$ cat config.mk
export PLATFORM = ihp-sg13g2
export DESIGN_NAME = memory_access
export DESIGN_NICKNAME = d
export VERILOG_FILES = /design/src/rtl/memory_access.sv
export SDC_FILE = /design/constraint.sdc
export NUM_CORES = 1
export LEC_CHECK = 0
export ABC_AREA = 1
export BUFFER_PORTS_ARGS = -buffer_cell sg13g2_buf_2
export CAP_MARGIN = 20
export CORE_UTILIZATION = 45
export DETAILED_ROUTE_END_ITERATION = 12
export GPL_TIMING_DRIVEN = 1
export HOLD_SLACK_MARGIN = 0.1
export PLACE_DENSITY = 0.81
export SLEW_MARGIN = 40
export SYNTH_ARGS = -nofsm -noshare
export SYNTH_HDL_FRONTEND = slang
export SYNTH_SLANG_ARGS = --single-unit
export TNS_END_PERCENT = 10
$ cat constraint.sdc
create_clock -name clk_i -period 1.1 [get_ports clk_i]
set_input_delay 0.11 -clock clk_i [delete_from_list [all_inputs] [get_ports clk_i]]
set_output_delay 0.11 -clock clk_i [all_outputs]
set_load 0.02 [all_outputs]
$ cat src/rtl/memory_access.sv
// memory_access: Y86-64 M pipeline stage; holds the M register and runs one req/ack data-memory access per instruction.
// Define MEM_ALIGN_CHECK_EN to suppress misaligned accesses and report SADR instead.
module memory_access (
  input  logic        clk_i,
  input  logic        rst_n_i,
  input  logic        memory_stall_i,
  input  logic        memory_bubble_i,
  input  logic [3:0]  icode_i,
  input  logic [2:0]  stat_i,
  input  logic        e_cnd_i,
  input  logic [63:0] valE_i,
  input  logic [63:0] valA_i,
  input  logic [3:0]  dstE_i,
  input  logic [3:0]  dstM_i,
  output logic        dmem_req_o,
  output logic        dmem_we_o,
  output logic [63:0] dmem_addr_o,
  output logic [63:0] dmem_wdata_o,
  input  logic        dmem_ack_i,
  input  logic [63:0] dmem_rdata_i,
  input  logic        dmem_err_i,
  output logic        mem_busy_o,
  output logic [2:0]  m_stat_o,
  output logic [3:0]  icode_o,
  output logic [63:0] valE_o,
  output logic [63:0] valM_o,
  output logic [3:0]  dstE_o,
  output logic [3:0]  dstM_o,
  output logic [2:0]  stat_o
);

  localparam logic [3:0] INOP    = 4'h1;
  localparam logic [3:0] IRMMOVQ = 4'h4;
  localparam logic [3:0] IMRMOVQ = 4'h5;
  localparam logic [3:0] ICALL   = 4'h8;
  localparam logic [3:0] IRET    = 4'h9;
  localparam logic [3:0] IPUSHQ  = 4'hA;
  localparam logic [3:0] IPOPQ   = 4'hB;
  localparam logic [3:0] RNONE   = 4'hF;
  localparam logic [2:0] SAOK    = 3'd1;
  localparam logic [2:0] SADR    = 3'd3;

  typedef enum logic [1:0] {IDLE = 2'd0, WAIT = 2'd1, DONE = 2'd2} state_t;

  state_t      state;
  logic [3:0]  m_icode;
  logic [2:0]  m_stat;
  logic        m_cnd_unused;
  logic [63:0] m_vale;
  logic [63:0] m_vala;
  logic [3:0]  m_dste;
  logic [3:0]  m_dstm;
  logic [63:0] valm_q;
  logic        err_q;

  logic        is_read;
  logic        is_write;
  logic        misaligned;
  logic        access;
  logic        busy;
  logic        advance;
  logic [63:0] addr;

  assign is_read  = (m_icode == IMRMOVQ) || (m_icode == IPOPQ) || (m_icode == IRET);
  assign is_write = (m_icode == IRMMOVQ) || (m_icode == ICALL) || (m_icode == IPUSHQ);
  assign addr     = ((m_icode == IPOPQ) || (m_icode == IRET)) ? m_vala : m_vale;

`ifdef MEM_ALIGN_CHECK_EN
  assign misaligned = (is_read || is_write) && (addr[2:0] != 3'b000);
`else
  assign misaligned = 1'b0;
`endif

  assign access  = (is_read || is_write) && (m_stat == SAOK) && !misaligned;
  // The M register only moves while no access is outstanding, so request fields stay stable in WAIT.
  assign busy    = (state == WAIT) || ((state == IDLE) && access);
  assign advance = !busy;

  // cnd is carried with the instruction but nothing past M consumes it.
  always_ff @(posedge clk_i or negedge rst_n_i) begin
    if (!rst_n_i) begin
      m_icode      <= INOP;
      m_stat       <= SAOK;
      m_cnd_unused <= 1'b0;
      m_vale       <= '0;
      m_vala       <= '0;
      m_dste       <= RNONE;
      m_dstm       <= RNONE;
    end else if (advance && memory_bubble_i) begin
      m_icode      <= INOP;
      m_stat       <= SAOK;
      m_cnd_unused <= 1'b0;
      m_vale       <= '0;
      m_vala       <= '0;
      m_dste       <= RNONE;
      m_dstm       <= RNONE;
    end else if (advance && !memory_stall_i) begin
      m_icode      <= icode_i;
      m_stat       <= stat_i;
      m_cnd_unused <= e_cnd_i;
      m_vale       <= valE_i;
      m_vala       <= valA_i;
      m_dste       <= dstE_i;
      m_dstm       <= dstM_i;
    end
  end

  // DONE persists while a stall holds the finished instruction, so it is never issued twice.
  always_ff @(posedge clk_i or negedge rst_n_i) begin
    if (!rst_n_i) begin
      state  <= IDLE;
      valm_q <= '0;
      err_q  <= 1'b0;
    end else begin
      case (state)
        IDLE, WAIT: begin
          if (busy) begin
            if (dmem_ack_i) begin
              state  <= DONE;
              valm_q <= is_read ? dmem_rdata_i : 64'd0;
              err_q  <= dmem_err_i;
            end else begin
              state <= WAIT;
            end
          end
        end
        DONE: begin
          if (memory_bubble_i || !memory_stall_i) state <= IDLE;
        end
        default: state <= IDLE;
      endcase
    end
  end

  always_comb begin
    m_stat_o = m_stat;
    if ((state == DONE) && err_q) m_stat_o = SADR;
    else if (misaligned && (m_stat == SAOK)) m_stat_o = SADR;
  end

  assign dmem_req_o   = busy;
  assign dmem_we_o    = busy && is_write;
  assign dmem_addr_o  = addr;
  assign dmem_wdata_o = m_vala;
  assign mem_busy_o   = busy;

  assign icode_o = m_icode;
  assign valE_o  = m_vale;
  assign valM_o  = (state == DONE) ? valm_q : 64'd0;
  assign dstE_o  = m_dste;
  assign dstM_o  = m_dstm;
  assign stat_o  = m_stat_o;

endmodule

==> metrics.yaml, run 1 <==
status:
  status: "finished with violations"
  violations: "setup timing"
logic_synthesis:
  ys_ff_latch: 210
  ys_types: 21
  synth_area_um2: 19600
  synth.largest_area_cell: "dfrbpq_1"
  ys_warn_count: 1
  syn_nets: 1459
  synthTopCellsByArea: "dfrbpq_1, nand2_1, nor2b_1"
  synthFlopType: "dfrbpq_1"
  seq_area_frac_synth: 0.525
  syn_inst: 1245
  synth.avg_cell_area_um2: 15.7
  synth_top_area_share: 0.525
sta:
  rsz0062_at_grt: "true"
  finalWorstSetupSlack_ns: -0.247
  final.min_clock_period_ns: 1.35
  hold_viol: 0
  maxSlewHeadroom: 0.895
  worst_pin_slew_ns: 0.262
  timing.fmax_mhz: 742
  fin_skew_ns: 0.0215
  drv_fanout: 0
  finalSetupViolCount: 335
  slew_violations: 0
  period_share: 1.22
  setup_tns_ns: -40.55
  holdWs_ns: 0.144
grt:
  grt_overflow: 0
  grt_max_degree: 10
  grt_pass1_vias: 13000
  grt_use_total: 0.161
  antenna_found_initial: 0
  grt_first_pass_wirelength_um: 108000
critical_path:
  cp-start-kind: "flop"
  path_common_cell: "nand2_1"
  endpoint_kind: "flop"
  cp.arrival_ns: 1.50
  r2r_setup_slack_ns: -0.25
  worstSetupPathType: "reg -> reg"
  required_ns: 1.25
  path_cells: "nand2_1 -> buf_1 -> nand2_1 -> nor2_1 -> buf_8 -> buf_1 -> buf_2 -> nand2_1 -> o21ai_1"
  worstPathMaxFanout: 8
  critPathBufInv: 4
  critPathSlowestCell: "dfrbpq_2"
  worst-path-stages: 9
  cp_top_family: "buffers and inverters"
  ff2ff_path_depth: 9
  crit_path_max_incr_delay_ns: 0.19
layout:
  area_delta_synth_final_pct: 68.5
  utilization: 0.776
  diodes: 0
  drive_gt1_frac: 0.352
  stdcell_area_um2: 33000
  fin_nets: 2356
clock_tree:
  cts.htree.levels: 2
  cts_tree: "done"
  cts_buffers: 32
  cts-root-buf: "buf_8"
  clockBufferDepth: 3
  cts.sinks: 210
  clkTransAtPathRegs_ns: 0.03
  clk_latency_ns: 0.31
drt:
  drc_errors: 0
  wl_metal3_um: 32700
  top_layer: "Metal5"
  wire_per_inst_um: 39.6
  antenna_left: 0
  wl_um: 84800
  wl_metal2_um: 40500
  viasPerCell: 6.61
  drtIter0Drc: 1708
  dr.pass1.iters: 5
  vias: 14200
  dr_wl_metal4_um: 11300
power_and_ir_drop:
  comb_power_share: 0.513
  pwr-share-clk: 0.136
  seq_power_share: 0.351
  internal_power_w: 0.0315
  p_total_w: 0.0479
  pwr_density_cell_nw_per_um2: 1450
  p_switching_w: 0.0165
  leakage_nw: 1020
  swShare: 0.343
  irDropWorstVdd_mv: 25.6
die:
  n_tap_cell: 0
  core_area_um2: 42500
  die_w_um: 244
  fp.dieArea_um2: 59400
  io_pins: 491
  die_h_um: 244
  start_util: 0.461
  num_rows: 54
placement:
  portBuffers: 489
  place_area_um2: 25600
  hpwl_um: 46200
  routabilityCongestion: 0.664
run:
  max_cap_violations: 0
worst_hold_path:
  min_path_type: "in -> reg"
  holdPathStages: 4
-- registers in the layout (all words and copies together) (netlist names) --
signal        flops
dmem_wdata_o     64
valE_o           64
valm_q           64
dstE_o            4
dstM_o            4
icode_o           4
m_stat            3
state             2
err_q             1
-- timing repair --
action | in CTS | in global routing
hold buffers | 207 | 0
gates resized for setup | 113 | 175
setup endpoints to repair | 323 | 344
setup buffers | 16 | 10
pin swaps | 19 | 41
endpoints found under the hold margin | 207 | 0
-- power by group through the flow --
stage / logic (W) / registers [W] / clock network, W
CTS: 0.0201 / 0.0165 / 0.00634
global route: 0.0255 / 0.0170 / 0.00672
floorplan: 0.00809 / 0.0172 / 0
detailed placement: 0.0169 / 0.0165 / 0
finish: 0.0246 / 0.0168 / 0.00650
global placement: 0.0164 / 0.0164 / 0
-- worst paths after layout --
check | startpoint | endpoint
setup reg to reg | icode_o[2]$_DFFE_PN0P_ | valm_q[25]$_DFFE_PN0P_
max in group asynchronous | rst_n_i | dmem_wdata_o[47]$_DFFE_PN0P_
min in group asynchronous | rst_n_i | valE_o[18]$_DFFE_PN0P_
hold reg to reg | dstE_o[2]$_DFFE_PN1P_ | dstE_o[2]$_DFFE_PN1P_
setup / recovery | icode_o[2]$_DFFE_PN0P_ | valm_q[25]$_DFFE_PN0P_
hold / removal | valA_i[62] | dmem_wdata_o[62]$_DFFE_PN0P_
-- layout by cell type (no fill, tap or decap), types with 43 or more instances in the layout --
master and count:
buf_1 115, buf_16 54, buf_2 483, buf_8 127
dfrbpq_1 207, dlygate4sd3_1 207, mux2_1 58, nand2_1 409
nand3_1 144, nor2b_1 155, nor2b_2 43, o21ai_1 66
-- area by class of cell --
type | count | area (µm²)
clock buffers | 34 | 1430
fillers | 1404 | 9510
flip-flops and latches | 210 | 10300
inverters | 16 | 107
repair buffers | 967 | 12800
multi-input cells | 915 | 8350
-- worst reg2reg max path: cells and delay by family (launching register included) --
family,cells,stage delay (ns)
buffers and inverters,4,0.46
AO/OA/AOI/OAI,1,0.16
AND/OR/NAND/NOR,4,0.37
flip-flops,1,0.19
-- Yosys cell counts, types with 10 or more instances --
| library cell | n |
|---|---|
| buf_1 | 41 |
| buf_2 | 41 |
| buf_4 | 10 |
| buf_8 | 12 |
| dfrbpq_1 | 210 |
| inv_1 | 15 |
| mux2_1 | 64 |
| nand2_1 | 419 |
| nand3_1 | 144 |
| nor2_1 | 14 |
| nor2b_1 | 198 |
| o21ai_1 | 66 |
-- per-layer routing --
layer	global-route usage	vias to the layer above
Metal3	0.227	1286
Metal2	0.406	6840
Metal1	-	5972
Metal4	0.0325	54
Metal5	0	-
-- through the flow --
step	setup slack (ns)	cells
2_1_floorplan	-0.00646	1245
3_3_place_gp	-0.0119	1874
3_5_place_dp	-0.260	1877
4_1_cts	-0.222	2131
5_1_grt	-0.325	2142
6_report	-0.247	2142
-- kinds of logic (layout without fill, tap and decap cells) --
| family | Yosys count | count (layout) | share of synthesized area |
|---|---|---|---|
| compound gates | 69 | 69 | 0.0321 |
| buf+inv | 120 | 1017 | 0.0606 |
| flops | 210 | 210 | 0.525 |
| mux | 64 | 64 | 0.0593 |
| simple gates | 782 | 782 | 0.323 |
No activity file was read; power rests on OpenSTA's default activity.
==> run 2: changes to the inputs <==
CORE_ASPECT_RATIO = 2   (was unset)
SETUP_SLACK_MARGIN = 0.15   (was unset)
SLEW_MARGIN = 0   (was 40)
==> metrics.yaml, run 2 (synthesis results as in run 1) <==
grt:
  grt_pass1_vias: 12700
  antenna_found_initial: 0
  grt_overflow: 0
  grt_first_pass_wirelength_um: 104000
  grt_max_degree: 9
  grt_use_total: 0.154
clock_tree:
  clockBufferDepth: 3
  cts_tree: "done"
  cts.htree.levels: 2
  cts.sinks: 210
  cts-root-buf: "buf_16"
  clkTransAtPathRegs_ns: 0.03
  clk_latency_ns: 0.25
  cts_buffers: 32
status:
  violations: "setup timing"
  status: "finished with violations"
layout:
  diodes: 0
  regArea_um2: 10300
  final_common_cell: "buf_2"
  utilization: 0.766
  multi_input_area_um2: 8420
  fillers: 1447
  fin_nets: 2317
  layout.cells.non_filler: 2103
  area_delta_synth_final_pct: 67.1
  drive_gt1_frac: 0.363
  mostFrequentLayoutCells: "buf_2, nand2_1, dfrbpq_1"
power_and_ir_drop:
  leakage_nw: 1050
  pwr_density_cell_nw_per_um2: 1450
  irDropWorstVdd_mv: 28.2
placement:
  place_ws_ns: -0.218
  dpl.cell_count: 1858
  routabilityCongestion: 0.615
  hpwl_um: 45800
  portBuffers: 489
die:
  io_pins: 491
  num_rows: 77
  n_tap_cell: 0
  fp.dieArea_um2: 60300
  die_w_um: 183
  start_util: 0.458
  die_h_um: 330
  core_area_um2: 42800
critical_path:
  r2r_end: "valm_q[61]$_DFFE_PN0P_"
  cp.arrival_ns: 1.22
  required_ns: 0.99
  cp-start-kind: "flop"
  r2r-start: "icode_o[2]$_DFFE_PN0P_"
  ff2ff_path_depth: 11
  endpoint_kind: "output port"
  crit_path_start: "icode_o[3]$_DFFE_PN0P_"
  crit_end: "dmem_addr_o[37]"
  worstPathMaxFanout: 7
  r2r_setup_slack_ns: -0.17
  worstSetupPathType: "reg -> out"
drt:
  antenna_left: 0
  wl_metal3_um: 30900
  dr.pass1.iters: 5
  wire_per_inst_um: 37.4
  wl_metal2_um: 38200
  vias: 13600
  drtIter0Drc: 1412
  wl_um: 78600
  drc_errors: 0
  viasPerCell: 6.45
  dr_wl_metal4_um: 9380
sta:
  finalSetupViolCount: 292
  slew_violations: 0
  finalWorstSetupSlack_ns: -0.227
  timing.fmax_mhz: 754
  fin_skew_ns: 0.00803
  drv_fanout: 0
  hold_viol: 0
  worst_pin_slew_ns: 0.264
  maxSlewHeadroom: 0.895
  holdWs_ns: 0.120
  rsz0062_at_grt: "true"
  final.min_clock_period_ns: 1.33
  period_share: 1.21
  setup_tns_ns: -28.40
worst_hold_path:
  min_path_type: "in -> reg"
run:
  max_cap_violations: 0
[run 2: through the flow]
stage | cell area, µm² | power [W]
after global routing | 32700 | 0.0488
after floorplan | 19600 | 0.0254
after global placement | 25600 | 0.0329
after detailed placement | 25600 | 0.0334
final | 32700 | 0.0473
after CTS | 31200 | 0.0425
[run 2: how the worst min path moves through the flow]
| stage | start | to | slack [ns] | depth (start not counted) |
|---|---|---|---|---|
| CTS | valA_i[53] | dmem_wdata_o[53]$_DFFE_PN0P_ | 0.10 | 4 |
| global placement | dmem_ack_i | state[0]$_DFFE_PN0P_ | 0.24 | 2 |
| global route | valA_i[53] | dmem_wdata_o[53]$_DFFE_PN0P_ | 0.11 | 4 |
| detailed placement | dmem_ack_i | state[0]$_DFFE_PN0P_ | 0.25 | 2 |
| finish | valA_i[60] | dmem_wdata_o[60]$_DFFE_PN0P_ | 0.12 | 4 |
| floorplan | dmem_ack_i | state[0]$_DFFE_PN0P_ | 0.17 | 1 |
[run 2: repair_timing]
action / 4_1_cts / 5_1_grt
endpoints found under the hold margin: 192 / 0
hold buffers: 192 / 0
gates resized for setup: 98 / 171
endpoints found under the setup margin: 347 / 347
setup buffers: 11 / 8
pin swaps: 42 / 40
[run 2: metal layers]
metal   GRT usage  up-vias  part of all wire
Metal4     0.0332        9              0.12
Metal1          -     5884                 -
Metal5          0        -           0.00093
Metal3      0.210     1093              0.39
Metal2      0.400     6587              0.49
[run 2: critical path, stage by stage, from the launching register on]
cell	delay (ns)
dfrbpq_2	0.20
buf_8	0.07
nand3b_1	0.12
buf_8	0.12
buf_16	0.09
buf_16	0.08
mux2_1	0.18
buf_8	0.10
[run 2: layout make-up]
type                            count  area share
Timing Repair Buffer              928       0.378
Inverter                           16     0.00327
Sequential cell                   210       0.314
Clock buffer                       34      0.0471
Multi-Input combinational cell    915       0.257
[run 2: power breakdown]
group / total [W] / switching (W) / internal [W]
combinational: 0.0237 / 0.0116 / 0.0120
clock: 0.00683 / 0.00234 / 0.00449
sequential: 0.0168 / 0.00204 / 0.0148
==> run 3: changes to the inputs <==
ABC_AREA = 0   (was 1)
PLACE_DENSITY = 0.8   (was 0.81)
==> metrics.yaml, run 3 <==
sta:
  hold_viol: 0
  period_share: 1.24
  finalWorstSetupSlack_ns: -0.261
  drv_fanout: 0
  fin_skew_ns: 0.00914
  finalSetupViolCount: 313
  final.min_clock_period_ns: 1.36
  worst_pin_slew_ns: 0.270
  rsz0062_at_grt: "true"
  slew_violations: 0
  maxSlewHeadroom: 0.892
  timing.fmax_mhz: 734
die:
  die_h_um: 338
  core_area_um2: 45200
  num_rows: 79
  start_util: 0.458
  io_pins: 491
  n_tap_cell: 0
  fp.dieArea_um2: 63100
  die_w_um: 187
clock_tree:
  cts-root-buf: "buf_16"
  cts_buffers: 32
  cts_tree: "done"
  cts.htree.levels: 2
  cts.sinks: 210
  clkTransAtPathRegs_ns: 0.03
  clockBufferDepth: 3
  clk_latency_ns: 0.25
run:
  max_cap_violations: 0
critical_path:
  path_cells: "nor2b_2 -> and2_2 -> buf_16 -> buf_1 -> mux2_2 -> buf_2"
  worstPathMaxFanout: 5
  critPathSlowestCell: "mux2_2"
  r2r_setup_slack_ns: -0.24
  endpoint_kind: "output port"
  cp-start-kind: "flop"
  crit_path_max_incr_delay_ns: 0.20
  worstSetupPathType: "reg -> out"
  required_ns: 0.99
  cp.arrival_ns: 1.25
power_and_ir_drop:
  leakage_nw: 1120
  swShare: 0.351
  pwr_density_cell_nw_per_um2: 1320
  p_switching_w: 0.0163
  internal_power_w: 0.0300
  pwr-share-clk: 0.150
  seq_power_share: 0.357
  comb_power_share: 0.493
  irDropWorstVdd_mv: 28.4
logic_synthesis:
  ys_warn_count: 1
  synthTopCellsByArea: "dfrbpq_1, o21ai_1, and3_1"
  seq_area_frac_synth: 0.497
  synth.avg_cell_area_um2: 16.3
  synth_top_area_share: 0.497
  synth_area_um2: 20700
  ys_ff_latch: 210
  synth_commonest_cells: "dfrbpq_1, inv_1, o21ai_1, a22oi_1, and3_1"
  syn_inst: 1269
  syn_nets: 1483
  ys_types: 26
  post-synth-top-count-cell: "dfrbpq_1"
  synthFlopType: "dfrbpq_1"
  synth.largest_area_cell: "dfrbpq_1"
layout:
  fin_nets: 2401
  stdcell_area_um2: 35000
  utilization: 0.774
  drive_gt1_frac: 0.396
  final_common_cell: "buf_2"
  diodes: 0
  area_delta_synth_final_pct: 68.9
  mostFrequentLayoutCells: "buf_2, inv_1, o21ai_1, dlygate4sd3_1, dfrbpq_1"
drt:
  dr.pass1.iters: 5
  wire_per_inst_um: 40.2
  vias: 15600
  drc_errors: 0
  wl_um: 87900
  antenna_left: 0
  drtIter0Drc: 1831
  viasPerCell: 7.12
status:
  violations: "setup timing"
  status: "finished with violations"
grt:
  grt_pass1_vias: 14900
  grt_first_pass_wirelength_um: 121000
  grt_max_degree: 9
  grt_use_total: 0.171
  grt_overflow: 0
  antenna_found_initial: 0
placement:
  portBuffers: 489
  place_area_um2: 27800
  routabilityCongestion: 0.598
  hpwl_um: 51100
worst_hold_path:
  min_path_type: "in -> async"
==> run 3: cell count changes after synthesis, moves of 74 or more <==
| cell | change |
|---|---|
| nand2_1 | -411 |
| nor2b_1 | -196 |
| inv_1 | +194 |
| nand3_1 | -144 |
| o21ai_1 | +141 |
| a22oi_1 | +137 |
| and3_1 | +128 |
| nor3_1 | +74 |
==> run 3: final cells by class <==
class / instances / area (µm²)
repair buffers: 1019 / 13500
flip-flops and latches: 210 / 10300
fillers: 1383 / 10200
multi-input cells: 715 / 8510
clock buffers: 34 / 1540
inverters: 209 / 1140
==> run 3: final timing paths <==
kind                                              from                     end  cells past startpoint
worst max-delay path            icode_o[3]$_DFFE_PN0P_         dmem_addr_o[60]                      6
min in group clk_i                     memory_bubble_i  icode_o[1]$_DFFE_PN0P_                      4
worst min register to register  valm_q[29]$_DFFE_PN0P_  valm_q[29]$_DFFE_PN0P_                      2
max in group asynchronous                      rst_n_i  valE_o[25]$_DFFE_PN0P_                      3
worst min-delay path                           rst_n_i  valE_o[29]$_DFFE_PN0P_                      1
worst max register to register  icode_o[3]$_DFFE_PN0P_  valm_q[52]$_DFFE_PN0P_                      8
==> run 3: power groups by stage <==
stage	logic [W]	registers (W)	clock network [W]
4_1_cts	0.0206	0.0162	0.00682
2_1_floorplan	0.00868	0.0168	0
6_report	0.0228	0.0165	0.00693
3_3_place_gp	0.0170	0.0161	0
3_5_place_dp	0.0175	0.0162	0
5_1_grt	0.0238	0.0167	0.00715
==> run 3: layer usage <==
layer / GRT usage / vias to the layer above / routed length [µm]
Metal1: - / 6481 / -
Metal2: 0.433 / 7473 / 40200
Metal3: 0.233 / 1563 / 34600
Metal4: 0.0410 / 47 / 12800
Metal5: 0 / - / 263
==> run 3: logic make-up after synthesis <==
kind of cell	share of synthesized area
DFF	0.497
and+or+nand+nor	0.158
AOI/OAI and AO/OA	0.169
buffers and inverters	0.120
muxes	0.0570
==> run 3: what timing repair did <==
action / 4_1_cts / 5_1_grt
setup endpoints to repair: 347 / 346
setup buffers: 13 / 0
endpoints found under the hold margin: 207 / 0
resized for setup: 198 / 50
hold buffers: 207 / 0
pin swaps: 43 / 28
==> run 3: worst max-delay path, delay by kind of cell (launching register included) <==
family,cells,cell delay [ns]
buffers and inverters,3,0.33
DFF,1,0.19
muxes,1,0.20
and+or+nand+nor,2,0.28
==> run 3: through the flow <==
step	TNS, ns	setup slack (ns)	instances	hold WS (ns)	total power, W
5_1_grt	-67.70	-0.348	2187	0.112	0.0477
3_5_place_dp	-21.99	-0.293	1933	0.254	0.0337
3_3_place_gp	-10.08	-0.111	1923	0.252	0.0331
6_report	-37.91	-0.261	2187	0.143	0.0463
4_1_cts	-38.23	-0.286	2187	0.109	0.0436
2_1_floorplan	0	0.0626	1269	0.168	0.0255
